This design was run with modified .lib files in place of the original ASAP7 PDK's. Gate delays, capacitances and power were changed (see the excerpt below), so these are not the results of the original ASAP7. The PDK's .lef, .gds and wire RC files are unchanged.

<file path="config.mk">
export PLATFORM = asap7
export DESIGN_NAME = signal_conflict_monitor
export DESIGN_NICKNAME = d
export VERILOG_FILES = /design/src/rtl/signal_conflict_monitor.sv
export SDC_FILE = /design/constraint.sdc
export NUM_CORES = 1
export LEC_CHECK = 0
export BC_NLDM_LIB_FILES = /design/modified/asap7sc7p5t_AO_RVT_FF_nldm_211120.lib /design/modified/asap7sc7p5t_INVBUF_RVT_FF_nldm_220122.lib /design/modified/asap7sc7p5t_OA_RVT_FF_nldm_211120.lib /design/modified/asap7sc7p5t_SIMPLE_RVT_FF_nldm_211120.lib /design/modified/asap7sc7p5t_SEQ_RVT_FF_nldm_220123.lib
export BUFFER_PORTS_ARGS = -buffer_cell BUFx2_ASAP7_75t_R
export CAP_MARGIN = 5
export CELL_PAD_IN_SITES_DETAIL_PLACEMENT = 0
export CELL_PAD_IN_SITES_GLOBAL_PLACEMENT = 1
export CORE_ASPECT_RATIO = 1.25
export CORE_MARGIN = 0.75
export CORE_UTILIZATION = 40
export CORNER = BC
export DETAILED_ROUTE_END_ITERATION = 16
export MAX_ROUTING_LAYER = M5
export PLACE_DENSITY_LB_ADDON = 0.1
export SKIP_LAST_GASP = 1
export SLEW_MARGIN = 30
export SYNTH_ARGS = -nofsm -noshare
export SYNTH_HDL_FRONTEND = slang
export SYNTH_SLANG_ARGS = --single-unit
export TNS_END_PERCENT = 100
</file>
<file path="constraint.sdc">
# times in ps, capacitances in fF
create_clock -name clk -period 550 [get_ports clk]
set_clock_uncertainty 20 [all_clocks]
set_input_delay 82.5 -clock clk [delete_from_list [all_inputs] [get_ports clk]]
set_output_delay 82.5 -clock clk [all_outputs]
set_load 2 [all_outputs]
</file>
<file path="src/rtl/signal_conflict_monitor.sv">
// Intersection lamp-command monitor: passes controller commands to the lamps while checking
// encoding, conflicts, transition order, yellow length and stuck inputs; latches a fault and flashes red.
module signal_conflict_monitor #(
  parameter int unsigned MIN_YELLOW  = 3,
  parameter int unsigned WDOG_CYCLES = 32,
  parameter int unsigned FLASH_HALF  = 4
) (
  input  logic       clk,
  input  logic       rst,
  input  logic [2:0] north,
  input  logic [2:0] south,
  input  logic [2:0] east,
  input  logic [2:0] west,
  input  logic       fault_clr,
  output logic [2:0] north_lamp,
  output logic [2:0] south_lamp,
  output logic [2:0] east_lamp,
  output logic [2:0] west_lamp,
  output logic       fault,
  output logic [2:0] fault_code
);

  localparam logic [2:0] Red = 3'b100;
  localparam logic [2:0] Yel = 3'b010;
  localparam logic [2:0] Grn = 3'b001;

  localparam int unsigned YW = (MIN_YELLOW > 1) ? $clog2(MIN_YELLOW + 1) : 1;
  localparam int unsigned WW = (WDOG_CYCLES > 1) ? $clog2(WDOG_CYCLES + 1) : 1;
  localparam int unsigned FW = (FLASH_HALF > 2) ? $clog2(FLASH_HALF) : 1;

  logic [2:0]    cur      [4];
  logic [2:0]    prev_q   [4];
  logic [2:0]    prev_d   [4];
  logic [2:0]    lamp_q   [4];
  logic [2:0]    lamp_d   [4];
  logic [YW-1:0] ycnt_q   [4];
  logic [YW-1:0] ycnt_d   [4];
  logic [YW-1:0] ycnt_inc [4];
  logic [WW-1:0] wd_q, wd_d, wd_inc;
  logic [FW-1:0] fcnt_q, fcnt_d;
  logic          fault_q, fault_d;
  logic [2:0]    code_q, code_d;
  logic          flash_q, flash_d;

  logic          v_inv, v_cfl, v_ill, v_short, v_wd, same;
  logic [2:0]    n_act;
  logic [2:0]    v_code;

  assign cur[0] = north;
  assign cur[1] = south;
  assign cur[2] = east;
  assign cur[3] = west;

  // Violation detection against the previous sample
  always_comb begin
    v_inv   = 1'b0;
    v_ill   = 1'b0;
    v_short = 1'b0;
    same    = 1'b1;
    n_act   = 3'd0;
    for (int i = 0; i < 4; i++) begin
      ycnt_inc[i] = '0;
      if (cur[i] != Red && cur[i] != Yel && cur[i] != Grn) v_inv = 1'b1;
      if (cur[i][1:0] != 2'b00) n_act = n_act + 3'd1;
      if (cur[i] != prev_q[i]) begin
        same = 1'b0;
        if (!((prev_q[i] == Red && cur[i] == Grn) ||
              (prev_q[i] == Grn && cur[i] == Yel) ||
              (prev_q[i] == Yel && cur[i] == Red))) begin
          v_ill = 1'b1;
        end
        if (prev_q[i] == Yel && cur[i] == Red && ycnt_q[i] < YW'(MIN_YELLOW)) v_short = 1'b1;
      end
      if (cur[i] == Yel) begin
        ycnt_inc[i] = (ycnt_q[i] == YW'(MIN_YELLOW)) ? ycnt_q[i] : ycnt_q[i] + 1'b1;
      end
    end
    v_cfl  = (n_act > 3'd1);
    wd_inc = '0;
    if (same) wd_inc = (wd_q == WW'(WDOG_CYCLES)) ? wd_q : wd_q + 1'b1;
    v_wd   = same && (wd_inc >= WW'(WDOG_CYCLES));

    if (v_inv)        v_code = 3'd1;
    else if (v_cfl)   v_code = 3'd2;
    else if (v_ill)   v_code = 3'd3;
    else if (v_short) v_code = 3'd4;
    else if (v_wd)    v_code = 3'd5;
    else              v_code = 3'd0;
  end

  always_comb begin
    prev_d  = cur;
    lamp_d  = cur;
    ycnt_d  = ycnt_q;
    wd_d    = wd_q;
    fault_d = fault_q;
    code_d  = code_q;
    flash_d = flash_q;
    fcnt_d  = fcnt_q;
    if (!fault_q) begin
      ycnt_d = ycnt_inc;
      wd_d   = wd_inc;
      if (v_code != 3'd0) begin
        fault_d = 1'b1;
        code_d  = v_code;
        flash_d = 1'b1;
        fcnt_d  = '0;
      end
    end else begin
      for (int i = 0; i < 4; i++) lamp_d[i] = {flash_q, 2'b00};
      if (fcnt_q == FW'(FLASH_HALF - 1)) begin
        flash_d = ~flash_q;
        fcnt_d  = '0;
      end else begin
        fcnt_d = fcnt_q + 1'b1;
      end
      // Recovery is refused while the controller still commands a malformed or conflicting state
      if (fault_clr && !v_inv && !v_cfl) begin
        fault_d = 1'b0;
        code_d  = 3'd0;
        wd_d    = '0;
        flash_d = 1'b0;
        fcnt_d  = '0;
        for (int i = 0; i < 4; i++) ycnt_d[i] = '0;
      end
    end
  end

  always_ff @(posedge clk or negedge rst) begin
    if (!rst) begin
      for (int i = 0; i < 4; i++) begin
        prev_q[i] <= Red;
        lamp_q[i] <= Red;
        ycnt_q[i] <= '0;
      end
      wd_q    <= '0;
      fcnt_q  <= '0;
      fault_q <= 1'b0;
      code_q  <= 3'd0;
      flash_q <= 1'b0;
    end else begin
      prev_q  <= prev_d;
      lamp_q  <= lamp_d;
      ycnt_q  <= ycnt_d;
      wd_q    <= wd_d;
      fcnt_q  <= fcnt_d;
      fault_q <= fault_d;
      code_q  <= code_d;
      flash_q <= flash_d;
    end
  end

  assign north_lamp = lamp_q[0];
  assign south_lamp = lamp_q[1];
  assign east_lamp  = lamp_q[2];
  assign west_lamp  = lamp_q[3];
  assign fault      = fault_q;
  assign fault_code = code_q;

endmodule
</file>
<file path="asap7_excerpts/config.mk">
# Some lines of asap7/config.mk
# The design's config.mk overrides what is set with ?=.
export DONT_USE_CELLS          = *x1p*_ASAP7* *xp*_ASAP7*
export DONT_USE_CELLS          += SDF* ICG*
export PLACE_DENSITY ?= 0.60
export MIN_ROUTING_LAYER       ?= M2
export MIN_CLK_ROUTING_LAYER   ?= M4
export MAX_ROUTING_LAYER       ?= M7
</file>
<file path="asap7_excerpts/tech.lef">
# Some lines of asap7/lef/asap7_tech_1x_201209.lef
LAYER M2
  TYPE ROUTING ;
  DIRECTION HORIZONTAL ;
  WIDTH 0.018 ;
  PITCH 0.045 0.036 ;
END M2
LAYER M3
  TYPE ROUTING ;
  DIRECTION VERTICAL ;
  PITCH 0.036 ;
  WIDTH 0.018 ;
END M3
LAYER M4
  TYPE ROUTING ;
  DIRECTION HORIZONTAL ;
  PITCH 0.048 ;
  WIDTH 0.024 ;
END M4
LAYER M5
  TYPE ROUTING ;
  DIRECTION VERTICAL ;
  PITCH 0.048 ;
  WIDTH 0.024 ;
END M5
LAYER M6
  TYPE ROUTING ;
  DIRECTION HORIZONTAL ;
  PITCH 0.064 ;
  WIDTH 0.032 ;
END M6
LAYER M7
  TYPE ROUTING ;
  DIRECTION VERTICAL ;
  PITCH 0.064 ;
  WIDTH 0.032 ;
  TYPE ROUTING ;
  DIRECTION VERTICAL ;
END M7
# Some lines of asap7/lef/asap7sc7p5t_28_R_1x_220121a.lef
SITE asap7sc7p5t
  CLASS CORE ;
  SIZE 0.054 BY 0.270 ;
END asap7sc7p5t
</file>
<file path="asap7_excerpts/setRC.tcl">
# Some lines of asap7/setRC.tcl
# kohm/um and fF/um, for estimates until the routed wires are extracted.
set_layer_rc -layer M2 -resistance 4.62311E-02 -capacitance 1.84542E-01
set_layer_rc -layer M3 -resistance 3.63251E-02 -capacitance 1.53955E-01
set_layer_rc -layer M4 -resistance 2.03083E-02 -capacitance 1.89434E-01
set_layer_rc -layer M5 -resistance 1.93005E-02 -capacitance 1.71593E-01
set_layer_rc -layer M6 -resistance 1.18619E-02 -capacitance 1.76146E-01
set_layer_rc -layer M7 -resistance 1.25311E-02 -capacitance 1.47030E-01
set_wire_rc -signal -resistance 3.23151E-02 -capacitance 1.73323E-01
set_wire_rc -clock -resistance 5.13971E-02 -capacitance 1.44549E-01
</file>
<file path="asap7_excerpts/modified/cells.lib">
/* modified .lib: these are not the original PDK's values */
/* An excerpt, not the whole library; the values are the modified ones that the flow read. Cells:
   for some kinds of gate, the type with the most total area after synthesis of run 1. It also
   covers part of the worst setup path after layout of run 1. Some of that path's arcs have their
   delay table, with only the index points near the path's slews and loads. The other tables are
   samples, cut to their first index points. Units and nominal conditions, the same in each file,
   are given once. Everything else is left out. */
/* /design/modified/asap7sc7p5t_AO_RVT_FF_nldm_211120.lib (modified) */
library (asap7sc7p5t_AO_RVT_FF_nldm_211120) {
  delay_model : table_lookup;
  capacitive_load_unit (1,ff);
  leakage_power_unit : "1pW";
  time_unit : "1ps";
  voltage_unit : "1V";
  nom_voltage : 0.77;
  lu_table_template (delay_template_7x7_x1) {
    variable_1 : input_net_transition;
    variable_2 : total_output_net_capacitance;
  }
  cell (AO21x1_ASAP7_75t_R) {
    area : 0.08748;
    leakage_power () {
      value : 36.9068;
    }
    pin (Y) {
      direction : output;
      function : "(A1 * A2) + (B)";
      max_capacitance : 46.08;
      timing () {
        related_pin : "A1";
        timing_sense : positive_unate;
        timing_type : combinational;
        cell_rise (delay_template_7x7_x1) {
          index_1 ("5, 10, 20");
          index_2 ("0.72, 1.44, 2.88");
          values ( \
            "14.3974, 17.0535, 21.8108", \
            "15.4226, 18.0829, 22.834", \
            "17.1199, 19.8289, 24.6305" \
          );
        }
      }
    }
    pin (A1) {
      direction : input;
      capacitance : 0.415405;
    }
    pin (A2) {
      direction : input;
      capacitance : 0.424896;
    }
    pin (B) {
      direction : input;
      capacitance : 0.42509;
    }
  }
}
/* /design/modified/asap7sc7p5t_INVBUF_RVT_FF_nldm_220122.lib (modified) */
library (asap7sc7p5t_INVBUF_RVT_FF_nldm_211120) {
  lu_table_template (delay_template_7x7_x1) {
    variable_1 : input_net_transition;
    variable_2 : total_output_net_capacitance;
  }
  power_lut_template (power_template_7x7_x1) {
    variable_1 : input_transition_time;
    variable_2 : total_output_net_capacitance;
  }
  cell (BUFx2_ASAP7_75t_R) {
    area : 0.0729;
    leakage_power () {
      value : 44.3591;
    }
    pin (Y) {
      direction : output;
      function : "A";
      max_capacitance : 92.16;
      timing () {
        related_pin : "A";
        timing_sense : positive_unate;
        timing_type : combinational;
        cell_rise (delay_template_7x7_x1) {
          index_1 ("40, 80, 160");
          index_2 ("1.44, 2.88");
          values ( \
            "23.3158, 25.9661", \
            "28.6764, 31.4737", \
            "35.4735, 38.5258" \
          );
        }
      }
    }
    pin (A) {
      direction : input;
      capacitance : 0.502027;
    }
  }
  cell (INVx1_ASAP7_75t_R) {
    area : 0.04374;
    leakage_power () {
      value : 17.2866;
    }
    pin (Y) {
      direction : output;
      function : "!A";
      max_capacitance : 46.08;
      timing () {
        related_pin : "A";
        timing_sense : negative_unate;
        timing_type : combinational;
        cell_rise (delay_template_7x7_x1) {
          index_1 ("40, 80");
          index_2 ("2.88, 5.76, 11.52, 23.04");
          values ( \
            "19.511, 27.8538, 41.7514, 69.1985", \
            "26.2635, 37.495, 54.3211, 81.865" \
          );
        }
      }
      internal_power () {
        related_pin : "A";
        rise_power (power_template_7x7_x1) {
          index_1 ("5, 10");
          index_2 ("0.72, 1.44");
          values ( \
            "0.103035, 0.106117", \
            "0.0992053, 0.10106" \
          );
        }
      }
    }
    pin (A) {
      direction : input;
      capacitance : 0.526461;
    }
  }
}
/* /design/modified/asap7sc7p5t_OA_RVT_FF_nldm_211120.lib (modified) */
library (asap7sc7p5t_OA_RVT_FF_nldm_211120) {
  lu_table_template (delay_template_7x7_x1) {
    variable_1 : input_net_transition;
    variable_2 : total_output_net_capacitance;
  }
  cell (OA21x2_ASAP7_75t_R) {
    area : 0.10206;
    leakage_power () {
      value : 103.002;
    }
    pin (Y) {
      direction : output;
      function : "(A1 * B) + (A2 * B)";
      max_capacitance : 92.16;
      timing () {
        related_pin : "A1";
        timing_sense : positive_unate;
        timing_type : combinational;
        cell_rise (delay_template_7x7_x1) {
          index_1 ("5, 10");
          index_2 ("1.44, 2.88, 5.76");
          values ( \
            "16.8847, 19.6166, 24.2962", \
            "18.4624, 21.195, 25.8709" \
          );
        }
      }
    }
    pin (A1) {
      direction : input;
      capacitance : 0.550338;
    }
    pin (A2) {
      direction : input;
      capacitance : 0.577156;
    }
    pin (B) {
      direction : input;
      capacitance : 0.566326;
    }
  }
}
/* /design/modified/asap7sc7p5t_SIMPLE_RVT_FF_nldm_211120.lib (modified) */
library (asap7sc7p5t_SIMPLE_RVT_FF_nldm_250407) {
  lu_table_template (delay_template_7x7) {
    variable_1 : input_net_transition;
    variable_2 : total_output_net_capacitance;
  }
  power_lut_template (power_template_7x7) {
    variable_1 : input_transition_time;
    variable_2 : total_output_net_capacitance;
  }
  cell (AND2x2_ASAP7_75t_R) {
    area : 0.08748;
    cell_leakage_power : 71.2838;
    leakage_power () {
      value : 71.2838;
    }
    pin (Y) {
      direction : output;
      function : "(A * B)";
      max_capacitance : 92.16;
      timing () {
        related_pin : "A";
        timing_sense : positive_unate;
        timing_type : combinational;
        cell_rise (delay_template_7x7) {
          index_1 ("5, 10");
          index_2 ("1.44, 2.88, 5.76");
          values ( \
            "13.7802, 16.1398, 20.2101", \
            "14.7, 17.0573, 21.1223" \
          );
        }
      }
    }
    pin (A) {
      direction : input;
      capacitance : 0.486353;
    }
    pin (B) {
      direction : input;
      capacitance : 0.496229;
    }
  }
  cell (MAJx2_ASAP7_75t_R) {
    area : 0.13122;
    cell_leakage_power : 71.4868;
    leakage_power () {
      value : 71.4868;
    }
    pin (Y) {
      direction : output;
      function : "(A * B) + (A * C) + (B * C)";
      max_capacitance : 92.16;
      timing () {
        related_pin : "A";
        timing_sense : positive_unate;
        timing_type : combinational;
        cell_rise (delay_template_7x7) {
          index_1 ("5, 10");
          index_2 ("1.44, 2.88");
          values ( \
            "16.076, 18.5631", \
            "17.4732, 19.9565" \
          );
        }
      }
    }
    pin (A) {
      direction : input;
      capacitance : 0.514869;
    }
    pin (B) {
      direction : input;
      capacitance : 0.975546;
    }
    pin (C) {
      direction : input;
      capacitance : 0.840107;
    }
  }
  cell (NAND2x1_ASAP7_75t_R) {
    area : 0.08748;
    cell_leakage_power : 52.5764;
    leakage_power () {
      value : 52.5764;
    }
    pin (Y) {
      direction : output;
      function : "(!A) + (!B)";
      max_capacitance : 46.08;
      timing () {
        related_pin : "A";
        timing_sense : negative_unate;
        timing_type : combinational;
        cell_rise (delay_template_7x7) {
          index_1 ("5, 10, 20");
          index_2 ("0.72, 1.44");
          values ( \
            "6.9019, 8.68391", \
            "8.36064, 10.1533", \
            "10.9419, 13.0749" \
          );
        }
      }
    }
    pin (A) {
      direction : input;
      capacitance : 0.917133;
    }
    pin (B) {
      direction : input;
      capacitance : 0.918467;
    }
  }
  cell (NOR2x1_ASAP7_75t_R) {
    area : 0.08748;
    cell_leakage_power : 21.1015;
    leakage_power () {
      value : 21.1015;
    }
    pin (Y) {
      direction : output;
      function : "(!A * !B)";
      max_capacitance : 46.08;
      timing () {
        related_pin : "A";
        timing_sense : negative_unate;
        timing_type : combinational;
        cell_rise (delay_template_7x7) {
          index_1 ("5, 10");
          index_2 ("0.72, 1.44, 2.88");
          values ( \
            "6.6585, 8.51233, 12.1382", \
            "7.85451, 9.76751, 13.4115" \
          );
        }
      }
    }
    pin (A) {
      direction : input;
      capacitance : 0.947813;
    }
    pin (B) {
      direction : input;
      capacitance : 0.960645;
    }
  }
  cell (OR4x1_ASAP7_75t_R) {
    area : 0.10206;
    cell_leakage_power : 56.6808;
    leakage_power () {
      value : 56.6808;
    }
    pin (Y) {
      direction : output;
      function : "(A) + (B) + (C) + (D)";
      max_capacitance : 46.08;
      timing () {
        related_pin : "A";
        timing_sense : positive_unate;
        timing_type : combinational;
        cell_rise (delay_template_7x7) {
          index_1 ("5, 10");
          index_2 ("0.72, 1.44");
          values ( \
            "9.86772, 11.9051", \
            "11.2776, 13.3175" \
          );
        }
      }
    }
    pin (A) {
      direction : input;
      capacitance : 0.453282;
    }
    pin (B) {
      direction : input;
      capacitance : 0.423415;
    }
    pin (C) {
      direction : input;
      capacitance : 0.42251;
    }
    pin (D) {
      direction : input;
      capacitance : 0.435006;
    }
  }
  cell (TIEHIx1_ASAP7_75t_R) {
    area : 0.04374;
    cell_leakage_power : 0.397829;
    leakage_power () {
      value : 0.397829;
    }
    pin (H) {
      direction : output;
      function : "1";
    }
  }
  cell (XOR2x2_ASAP7_75t_R) {
    area : 0.16038;
    cell_leakage_power : 77.2828;
    leakage_power () {
      value : 77.2828;
    }
    pin (Y) {
      direction : output;
      function : "(A * !B) + (!A * B)";
      max_capacitance : 92.16;
      timing () {
        related_pin : "A";
        timing_sense : non_unate;
        timing_type : combinational;
        cell_rise (delay_template_7x7) {
          index_1 ("5, 10");
          index_2 ("1.44, 2.88, 5.76");
          values ( \
            "27.461, 30.5343, 35.7661", \
            "29.2053, 32.2836, 37.5143" \
          );
        }
      }
      internal_power () {
        related_pin : "B";
        rise_power (power_template_7x7) {
          index_1 ("5, 10");
          index_2 ("1.44, 2.88");
          values ( \
            "1.29957, 1.31315", \
            "1.28727, 1.30358" \
          );
        }
      }
    }
    pin (A) {
      direction : input;
      capacitance : 0.677162;
    }
    pin (B) {
      direction : input;
      capacitance : 0.735583;
    }
  }
}
/* /design/modified/asap7sc7p5t_SEQ_RVT_FF_nldm_220123.lib (modified) */
library (asap7sc7p5t_SEQ_RVT_FF_nldm_220123) {
  lu_table_template (delay_template_7x7) {
    variable_1 : input_net_transition;
    variable_2 : total_output_net_capacitance;
  }
  power_lut_template (passive_power_template_7x1) {
    variable_1 : input_transition_time;
  }
  cell (DFFASRHQNx1_ASAP7_75t_R) {
    area : 0.37908;
    leakage_power () {
      value : 165.884;
    }
    pin (QN) {
      direction : output;
      function : "IQN";
      max_capacitance : 46.08;
      timing () {
        related_pin : "CLK";
        timing_sense : non_unate;
        timing_type : rising_edge;
        cell_fall (delay_template_7x7) {
          index_1 ("5, 10, 20, 40");
          index_2 ("5.76, 11.52");
          values ( \
            "41.1646, 52.5058", \
            "42.2852, 53.6259", \
            "44.3329, 55.6716", \
            "47.359, 58.7047" \
          );
        }
      }
    }
    pin (CLK) {
      direction : input;
      capacitance : 0.39749;
      internal_power () {
        when : "(!D * !RESETN * !SETN * !QN)";
        rise_power (passive_power_template_7x1) {
          index_1 ("5, 10, 20");
          values ( \
            "0.331155, 0.326363, 0.321722" \
          );
        }
      }
    }
    pin (D) {
      direction : input;
      capacitance : 0.492509;
    }
    pin (RESETN) {
      direction : input;
      capacitance : 0.634298;
    }
    pin (SETN) {
      direction : input;
      capacitance : 0.919923;
    }
    ff (IQN,IQNN) {
      clear : "!SETN";
      clocked_on : "CLK";
      next_state : "!D";
      preset : "!RESETN";
    }
  }
}
</file>
Results with the modified .lib:
# Use of the excerpt's cells after synthesis of run 1
synth_cell_usage:
  columns: ["cell", "count", "total_area_um2"]
  rows:
  - ["DFFASRHQNx1", 45, 17.059]
  - ["INVx1", 51, 2.231]
  - ["XOR2x2", 12, 1.925]
  - ["OA21x2", 14, 1.429]
  - ["OR4x1", 14, 1.429]
  - ["AO21x1", 15, 1.312]
  - ["BUFx2", 15, 1.094]
  - ["AND2x2", 12, 1.050]
  - ["NOR2x1", 9, 0.787]
  - ["NAND2x1", 8, 0.700]
  - ["MAJx2", 1, 0.131]
  - ["TIEHIx1", 1, 0.044]
  - ["types not in the excerpt (24)", 92, 10.716]
  - ["all cells", 289, 39.905]

# Worst setup path after layout of run 1, arc by arc
# With extracted wires. A load is pins plus wire; the timer also models wire resistance, so a delay can differ from the table's value at that load.
layout_launch:
  path_kind: "register to output"
  launch_clock_arrival_ps: 45.4
layout_path_arcs:
  columns: ["cell", "arc", "edges", "input_wire_delay_ps", "input_slew_ps", "load_fF", "cell_delay_ps", "t_out_ps"]
  rows:
  - ["DFFASRHQNx1", "CLK->QN", "rise->fall", 0.0, 17.8, 11.21, 53.5, 99.0]
  - ["INVx1", "A->Y", "fall->rise", 2.4, 51.6, 10.28, 41.4, 142.7]
  - ["BUFx2", "A->Y", "rise->rise", 1.4, 66.1, 2.08, 28.0, 172.0]
layout_path_end:
  arrival_ps: 172.2
  required_ps: 447.5
  path_slack_ps: 275.3

Results with the modified .lib:
==> flow_summary.yaml, run 1 <==
setup_path:
  rr_startpoint: "wd_q[0]$_DFFE_PN0P_"
  slowest_delay_ps: 54
  slowest_stage: "DFFASRHQNx1"
  worst_ep_required_time_ps: 448
  reg2reg_slack_ps: 293
  cp.arrival_ps: 172
  r2r_cells: 7
  r2r_end: "fault_code[1]$_DFFE_PN0P_"
  critPathKind: "reg -> out"
  cp_max_fo: 17
  worstSetupEndpointType: "primary output"
  crit_path_start_kind: "register"
  path_cells: "INVx1, BUFx2"
clock_tree:
  postCtsSetupRepairBufs: 0
  clk_pin_slew_worst_paths_ps: 18
  clock_path_buffers: 2
  clock_latency_ps: 47
  root_buffer: "BUFx4"
  cts_tree: "built"
  h-tree-depth: 2
  hold_buffers: 0
  clock_sinks: 45
  post_cts_resized: 0
  numCtsBuffers: 5
yosys:
  yosysTopAreaCellShare_pct: 42.75
  synth_cell_types: 36
  syn_area_um2: 39.91
  synth-compound-area-share_pct: 17.35
  synth_area_leaders: "DFFASRHQNx1, INVx1, XOR2x2, OA21x2, OR4x1"
  synth_cells: 289
  seq_area_frac_synth_pct: 42.75
  synth_warnings: 1
  synthXorXnorAreaFrac_pct: 5.663
  synth_top_flop_cell: "DFFASRHQNx1"
  synth_fa_ha_area_share_pct: 0.3288
  avgSynthCellArea_um2: 0.1381
  synth_comb_area_leader: "simple AND/OR/NAND/NOR gates"
  synth-simple-area-share_pct: 21.81
  ys_seq_elements: 45
  yosysTopAreaCell: "DFFASRHQNx1"
  ys_async_sr_fraction_pct: 100.0
status:
  status: "finished, final reports clean"
timing:
  hold_viol_final: 0
  setup_viol: 0
  rsz0062_at_grt: "no"
  fmax_ghz: 3.641
  finalCritPeriodShare_pct: 49.94
  fin_setup_tns_ps: 0
  min_period_ps: 274.7
  tightestPinTransition_ps: 144.3
  setup_slack_ps: 275.3
  slew_viol_final: 0
  relSlewSlack_pct: 54.89
  holdWs_ps: 8.728
route:
  drt_iter0_markers: 76
  drt-pass1-iter-count: 2
  detail-route-antenna-nets: 0
  routed_wl_um: 775
  viasPerCell: 6.190
  wl_per_cell_um: 1.819
  vias: 2637
  drc_errors: 0
global_route:
  grt_max_degree: 46
  grt_util_m4_pct: 1.613
  grt_pass1_vias: 2539
  m3_usage_pct: 17.23
  top_usage_layer: "M3"
  use_m2_pct: 15.58
  grt_pass1_wl_um: 1263
  grt_usage_pct: 9.871
  grt_overflow: 0
floorplanning:
  dieHeight_um: 12.67
  rows: 41
  num_io_pins: 31
  coreArea_um2: 98.63
  die_width_um: 10.43
  start_util_pct: 40.46
  dieArea_um2: 132.1
cells_and_area:
  drive_gt1_share_pct: 27.33
  post-route-util_pct: 45.57
  final_cell_mix: "INVx1, DFFASRHQNx1, TIEHIx1"
  stdcell_count: 426
  final_common_cell: "INVx1"
  fin_area_um2: 44.95
  syn2layout_area_growth_pct: 12.64
  insertedDiodeCount: 0
  final.fill_count: 557
  fin_nets: 358
flow_run:
  drv_cap: 0
worst_hold_path:
  min_from: "fcnt_q[1]$_DFFE_PN0P_"
  min_path_cells: 1
  hp-class: "reg -> reg"
  min_to: "fcnt_q[1]$_DFFE_PN0P_"
power_and_ir_drop:
  cellLeakagePower_nw: 15.05
  finalPower_mw: 0.2336
  vdd_drop_max_mv: 1.588
  cellPowerDensity_nw_per_um2: 5197
place:
  port_buffers: 30
  place_ws_ps: 232.7
  dp_hpwl_um: 585.9
  dp.cells: 418
  place_area_um2: 43.86
  gp_congestion: 0.6046
worst max path at each step:
stage,from,end,cells after the start
after detailed placement,west[0],wd_q[2]$_DFFE_PN0P_,8
final,fault$_DFF_PN0_,fault,2
after global placement,west[0],wd_q[2]$_DFFE_PN0P_,8
after global routing,fault$_DFF_PN0_,fault,2
after CTS,fault$_DFF_PN0_,fault,2
after floorplan,north[2],fault_code[1]$_DFFE_PN0P_,10
area by class of cell:
| type | instances | area (um2) | share of cell area, % |
|---|---|---|---|
| multi-input cells | 165 | 18.02 | 40.09 |
| flip-flops and latches | 45 | 17.06 | 37.95 |
| well taps | 82 | 2.391 | 5.319 |
| inverters | 51 | 2.231 | 4.963 |
| repair buffers | 30 | 2.187 | 4.865 |
| tie cells | 45 | 1.968 | 4.379 |
| clock buffers | 8 | 1.094 | 2.433 |
worst max-delay path: cells and delay by family, from the launching register on:
| kind | cells | cell delay, ps |
|---|---|---|
| flip-flops | 1 | 54 |
| buffers and inverters | 2 | 69 |
routing by layer:
metal  wire (um)  part of all wire (%)
M2           296                    38
M6             0                     0
M3           438                    57
M5            17                   2.2
M4            23                   3.0
M7             0                     0
Yosys cell counts, types with 2 or more instances:
master / number
OR4x1: 14
AND3x1: 7
AOI21x1: 7
XOR2x2: 12
OA21x2: 14
INVx1: 51
OAI21x1: 5
AND5x1: 6
AND4x1: 7
AO32x1: 6
BUFx4f: 2
OA211x2: 2
NOR2x1: 9
DFFASRHQNx1: 45
AO22x1: 6
BUFx6f: 6
AND2x2: 12
NAND2x1: 8
OR3x1: 8
BUFx2: 15
AO21x1: 15
OR5x1: 3
OR2x2: 10
NOR3x1: 4
BUFx3: 4
kinds of logic after synthesis:
kind of cell	Yosys count
xor gates and xnor gates	14
DFF	45
other	1
and+or+nand+nor	89
adders and majority gates	1
AOI/OAI and AO/OA	61
buffers and inverters	78
sequential cells by signal, summed over array words and instances (netlist names):
register	count
fault_code	3
prev_q	12
fault	1
fcnt_q	2
south_lamp	3
west_lamp	3
east_lamp	3
flash_q	1
wd_q	6
ycnt_q	8
north_lamp	3
report_power, final:
part           total [mW]  switching, mW  internal, mW
Sequential          0.111        0.00683         0.104
Clock              0.0670         0.0328        0.0341
Combinational      0.0555         0.0308        0.0247
Power figures use the tool's default switching activity.
==> run 2, diff against run 1 <==
--- a/config.mk
+++ b/config.mk
@@ -5,6 +5,7 @@
 export SDC_FILE = /design/constraint.sdc
 export NUM_CORES = 1
 export LEC_CHECK = 0
+export ABC_AREA = 1
 export BC_NLDM_LIB_FILES = /design/modified/asap7sc7p5t_AO_RVT_FF_nldm_211120.lib /design/modified/asap7sc7p5t_INVBUF_RVT_FF_nldm_220122.lib /design/modified/asap7sc7p5t_OA_RVT_FF_nldm_211120.lib /design/modified/asap7sc7p5t_SIMPLE_RVT_FF_nldm_211120.lib /design/modified/asap7sc7p5t_SEQ_RVT_FF_nldm_220123.lib
 export BUFFER_PORTS_ARGS = -buffer_cell BUFx2_ASAP7_75t_R
 export CAP_MARGIN = 5
==> constraint.sdc (replaced) <==
# times in ps, capacitances in fF
create_clock -name clk -period 270 [get_ports clk]
set_clock_uncertainty 20 [all_clocks]
set_input_delay 40.5 -clock clk [delete_from_list [all_inputs] [get_ports clk]]
set_output_delay 40.5 -clock clk [all_outputs]
set_load 2 [all_outputs]
Results with the modified .lib:
==> run 2 against run 1 <==
The run now ends with hold timing unresolved; critical endpoint unchanged; final area grew 13%; routed wire length down 8.3%; synthesized cell count is 13% higher; total power is 97% higher; register-to-register slack worse by 250 ps; setup slack got worse by 240 ps; core utilization up 2.8 points; sequential power grew 110%; synthesized area rose by 9.0%; first-iteration DRC count fell by 80%.
==> flow_summary.yaml, run 2 <==
setup_path:
  critPathKind: "reg -> out"
  cp.arrival_ps: 173
  cp_max_fo: 15
  worstSetupEndpointType: "primary output"
  reg2reg_slack_ps: 48
  r2r_cells: 12
  worst_ep_required_time_ps: 210
  crit_path_start_kind: "register"
cells_and_area:
  final_cell_mix: "INVx1, NAND2x1, BUFx2"
  stdcell_count: 500
  insertedDiodeCount: 0
  fin_nets: 431
  syn2layout_area_growth_pct: 17.10
  largest_reg_flops: 12
  top_register: "prev_q"
  multi_input_area_um2: 21.52
  fin_area_um2: 50.91
  drive_gt1_share_pct: 24.52
  final.fill_count: 580
  seq_area_um2: 17.06
  largestRegisters: "prev_q x12, ycnt_q x8, wd_q x6"
  final_common_cell: "INVx1"
timing:
  finalCritPeriodShare_pct: 86.65
  holdWs_ps: -2.329
  fmax_ghz: 4.274
  setup_viol: 0
  min_period_ps: 234.0
  relSlewSlack_pct: 64.04
  fin_setup_tns_ps: 0
  rsz0062_at_grt: "no"
  hold_viol_final: 9
  tightestPinTransition_ps: 115.1
  slew_viol_final: 0
global_route:
  grt_overflow: 0
  grt_pass1_wl_um: 1198
  grt_pass1_vias: 2667
  grt_usage_pct: 8.708
  grt_util_m4_pct: 1.558
  top_usage_layer: "M3"
  m3_usage_pct: 14.65
  grt_max_degree: 32
  use_m2_pct: 14.23
route:
  viasPerCell: 5.366
  drt_iter0_markers: 15
  detail-route-antenna-nets: 0
  vias: 2683
  drt-pass1-iter-count: 2
  routed_wl_um: 711
  drc_errors: 0
  wl_per_cell_um: 1.422
clock_tree:
  root_buffer: "BUFx4"
  cts_tree: "built"
  clock_latency_ps: 47
  numCtsBuffers: 5
  h-tree-depth: 2
  clk_pin_slew_worst_paths_ps: 18
  clock_sinks: 45
  clock_path_buffers: 2
yosys:
  synth_cell_types: 28
  synth_top_flop_cell: "DFFASRHQNx1"
  ys_async_sr_fraction_pct: 100.0
  ys_seq_elements: 45
  yosysTopAreaCellShare_pct: 39.24
  avgSynthCellArea_um2: 0.1334
  seq_area_frac_synth_pct: 39.24
  ys_top_cells_by_count: "INVx1, NAND2x1, DFFASRHQNx1"
  syn_area_um2: 43.48
  synth_warnings: 1
  synth_cells: 326
  yosysMostFrequentCell: "INVx1"
  yosysTopAreaCell: "DFFASRHQNx1"
  synth_area_leaders: "DFFASRHQNx1, NAND2x1, NOR2x1, INVx1, NAND3x1"
place:
  dp.cells: 469
  dp_hpwl_um: 556.9
  gp_congestion: 0.5719
  port_buffers: 30
  place_area_um2: 48.41
status:
  violations: "hold timing"
  status: "finished, violations left"
floorplanning:
  start_util_pct: 41.28
  die_width_um: 10.82
  rows: 42
  num_io_pins: 31
  coreArea_um2: 105.3
  dieArea_um2: 142.4
  dieHeight_um: 13.16
power_and_ir_drop:
  vdd_drop_max_mv: 3.252
  cellPowerDensity_nw_per_um2: 9035
  cellLeakagePower_nw: 17.40
worst_hold_path:
  hp-class: "in -> async"
flow_run:
  drv_cap: 0
[run 2: logic make-up (layout without fill, tap and decap cells)]
kind of cell / count (synthesis) / count (layout) / share of synthesized area, %
flip-flops: 45 / 45 / 39.24
other: 1 / 45 / 0.1006
XOR/XNOR: 8 / 8 / 3.052
AO/OA/AOI/OAI: 42 / 42 / 10.70
buffers and inverters: 83 / 129 / 11.17
AND/OR/NAND/NOR: 147 / 147 / 35.75
[run 2: what timing repair did]
item / in CTS / in global routing
setup buffers: 0 / 0
hold buffers: 24 / 0
endpoints found under the hold margin: 21 / 0
gates resized for setup: 0 / 0
[run 2: stage by stage]
stage | power, mW | setup WS (ps) | hold slack [ps] | utilization, %
2_1_floorplan | 0.3335 | 53.25 | 1.672 | -
3_3_place_gp | 0.3518 | 21.68 | 8.560 | 45.96
3_5_place_dp | 0.3522 | 19.27 | 8.664 | 45.96
4_1_cts | 0.4673 | 32.78 | 1.355 | 48.34
5_1_grt | 0.4818 | 26.68 | 2.650 | 48.34
6_report | 0.4600 | 36.04 | -2.329 | 48.34
[run 2: layout make-up]
type	count	share of cell area, %
clock buffer	7	1.489
inverter	64	5.641
multi-input combinational	197	42.27
sequential	45	33.51
tap	84	4.811
tie	45	3.866
timing repair buffer	58	8.419
[run 2: worst max-delay path, stage by stage (launching register included)]
cell and delay [ps]:
DFFASRHQNx1 58, INVx1 37, BUFx2 30
[run 2: final timing paths]
check / start / endpoint
hold / removal: rst / wd_q[0]$_DFFE_PN0P_
max in group asynchronous: rst / prev_q[7]$_DFF_PN0_
hold reg to reg: fault_code[0]$_DFFE_PN0P_ / fault_code[0]$_DFFE_PN0P_
setup / recovery: fault$_DFF_PN0_ / fault
setup reg to reg: wd_q[1]$_DFFE_PN0P_ / flash_q$_DFFE_PN0P_
min in group clk: south[1] / south_lamp[1]$_DFF_PN0_
[run 2: power by group]
group | switching, mW | internal [mW] | total (mW) | leakage [nW]
logic | 0.0708 | 0.0452 | 0.116 | 12.6
clock network | 0.0659 | 0.0447 | 0.111 | 0.294
registers | 0.0149 | 0.219 | 0.233 | 4.47
[run 2: per-layer routing]
| metal | part of all wire [%] | wire, um |
|---|---|---|
| M3 | 55 | 392 |
| M4 | 4.4 | 31 |
| M6 | 0 | 0 |
| M2 | 38 | 268 |
| M5 | 2.5 | 18 |
| M7 | 0 | 0 |
==> run 3, diff against run 2 <==
--- a/config.mk
+++ b/config.mk
@@ -5,7 +5,6 @@
 export SDC_FILE = /design/constraint.sdc
 export NUM_CORES = 1
 export LEC_CHECK = 0
-export ABC_AREA = 1
 export BC_NLDM_LIB_FILES = /design/modified/asap7sc7p5t_AO_RVT_FF_nldm_211120.lib /design/modified/asap7sc7p5t_INVBUF_RVT_FF_nldm_220122.lib /design/modified/asap7sc7p5t_OA_RVT_FF_nldm_211120.lib /design/modified/asap7sc7p5t_SIMPLE_RVT_FF_nldm_211120.lib /design/modified/asap7sc7p5t_SEQ_RVT_FF_nldm_220123.lib
 export BUFFER_PORTS_ARGS = -buffer_cell BUFx2_ASAP7_75t_R
 export CAP_MARGIN = 5
@@ -16,7 +15,6 @@
 export CORE_UTILIZATION = 40
 export CORNER = BC
 export DETAILED_ROUTE_END_ITERATION = 16
-export MAX_ROUTING_LAYER = M5
 export PLACE_DENSITY_LB_ADDON = 0.1
 export SKIP_LAST_GASP = 1
 export SLEW_MARGIN = 30
Results with the modified .lib:
==> run 3 against run 2 <==
The run now ends clean; combinational power rose by 3%; via count up 1.6%; clock power barely moved; die area fell by 7.2%; core utilization down 0.43 points; largest cell class unchanged; highest routed layer unchanged.
==> flow_summary.yaml, run 3 (synthesis results as in run 1) <==
setup_path:
  startpoint: "wd_q[2]$_DFFE_PN0P_"
  cp.arrival_ps: 268
  rr_startpoint: "wd_q[2]$_DFFE_PN0P_"
  crit_path_start_kind: "register"
  cp_max_fo: 5
  worstSetupEndpointType: "register"
  critPathKind: "reg -> reg"
  worst_ep_required_time_ps: 291
place:
  dp_hpwl_um: 585.9
  port_buffers: 30
  gp_congestion: 0.5369
  place_area_um2: 44.82
cells_and_area:
  drive_gt1_share_pct: 33.69
  fin_nets: 392
  final_cell_mix: "BUFx2, INVx1, DFFASRHQNx1, TIEHIx1, AO21x1"
  fin_area_um2: 47.25
  syn2layout_area_growth_pct: 18.42
  insertedDiodeCount: 0
  largest_reg_flops: 12
  final_common_cell: "BUFx2"
  top_register: "prev_q"
  largestRegisters: "prev_q x12, ycnt_q x8, wd_q x6"
clock_tree:
  post_cts_resized: 0
  h-tree-depth: 2
  clock_sinks: 45
  root_buffer: "BUFx4"
  clock_latency_ps: 46
  clock_path_buffers: 2
  clk_pin_slew_worst_paths_ps: 18
  numCtsBuffers: 5
  cts_tree: "built"
  postCtsSetupRepairBufs: 0
power_and_ir_drop:
  cellPowerDensity_nw_per_um2: 9605
  cellLeakagePower_nw: 16.03
  vdd_drop_max_mv: 3.330
  finalPower_mw: 0.4539
  switching_share_pct: 31.10
  p_comb_share_pct: 26.4
  seqPwrFrac_pct: 49.6
  intPower_mw: 0.3127
  clockPowerShare_pct: 24.0
  p_switching_mw: 0.1412
global_route:
  grt_max_degree: 37
  grt_usage_pct: 7.243
  grt_overflow: 0
  grt_pass1_vias: 2491
  grt_pass1_wl_um: 1211
floorplanning:
  start_util_pct: 40.46
  die_width_um: 10.43
  dieHeight_um: 12.67
  dieArea_um2: 132.1
  coreArea_um2: 98.63
  rows: 41
  num_io_pins: 31
route:
  drc_errors: 0
  vias: 2727
  wl_per_cell_um: 1.660
  viasPerCell: 5.941
  drt-pass1-iter-count: 2
  detail-route-antenna-nets: 0
  drt_iter0_markers: 39
  routed_wl_um: 762
timing:
  setup_viol: 0
  holdWs_ps: 2.316
  slew_viol_final: 0
  min_period_ps: 247.3
  finalCritPeriodShare_pct: 91.59
  fmax_ghz: 4.044
  tightestPinTransition_ps: 118.7
  rsz0062_at_grt: "no"
  relSlewSlack_pct: 62.89
  fin_setup_tns_ps: 0
  hold_viol_final: 0
worst_hold_path:
  hp-class: "in -> async"
status:
  status: "finished, final reports clean"
flow_run:
  drv_cap: 0
## run 3: cell types whose count changed in the layout (fill, tap and decap cells not counted), moves of 8 or more
cell     delta
OR2x2       +9
NAND2x1    -50
NOR2x1     -30
OR4x1      +13
NAND3x1    -12
INVx1       -8
## run 3: final timing paths
check	end	slack, ps	cells past startpoint
worst max-delay path	fcnt_q[1]$_DFFE_PN0P_	23	8
worst min-delay path	fault_code[0]$_DFFE_PN0P_	2	1
worst max register to register	fcnt_q[1]$_DFFE_PN0P_	23	8
worst min register to register	fcnt_q[1]$_DFFE_PN0P_	8	1
max in group asynchronous	north_lamp[1]$_DFF_PN0_	167	2
min in group clk	fcnt_q[1]$_DFFE_PN0P_	8	1
## run 3: power by group through the flow
stage / Clock, mW / Combinational [mW] / Sequential [mW]
2_1_floorplan: 0 / 0.0934 / 0.229
3_3_place_gp: 0 / 0.117 / 0.231
4_1_cts: 0.113 / 0.122 / 0.226
3_5_place_dp: 0 / 0.116 / 0.231
5_1_grt: 0.120 / 0.129 / 0.227
6_report: 0.109 / 0.120 / 0.225
## run 3: through the flow
| step | utilization, % | setup WS, ps | cells |
|---|---|---|---|
| 6_report | 47.91 | 22.72 | 459 |
| 5_1_grt | 47.91 | 16.96 | 459 |
| 2_1_floorplan | - | 6.599 | 333 |
| 4_1_cts | 47.91 | 24.08 | 459 |
| 3_3_place_gp | 45.44 | 5.722 | 429 |
| 3_5_place_dp | 45.44 | 3.479 | 429 |
## run 3: cell type report
type                            instances  area [um2]
Tie cell                               45       1.968
Timing Repair Buffer                   64       4.826
Clock buffer                            7      0.7582
Sequential cell                        45       17.06
Inverter                               51       2.231
Fill cell                             559       51.38
Multi-Input combinational cell        165       18.02
Tap cell                               82       2.391
## run 3: layer usage
| layer | GRT usage (%) | up-vias | wire length [um] |
|---|---|---|---|
| M7 | 0 | - | 0 |
| M2 | 15.34 | 1520 | 286 |
| M3 | 15.91 | 91 | 415 |
| M1 | - | 1091 | - |
| M5 | 2.186 | 0 | 21 |
| M4 | 1.674 | 25 | 39 |
| M6 | 0 | 0 | 0 |
## run 3: worst max-delay path, cell delays in order, from the launching register on
cell         delay, ps
DFFASRHQNx1         38
OR5x1               36
XNOR2x1             21
AND5x1              17
OR5x1               32
OR4x1               39
BUFx3               23
NAND2x1              7
AOI22x1              9
## run 3: timing repair
| item | in CTS | in global routing |
|---|---|---|
| hold endpoints to repair | 16 | 0 |
| endpoints found under the setup margin | 0 | 0 |
| hold buffers | 23 | 0 |
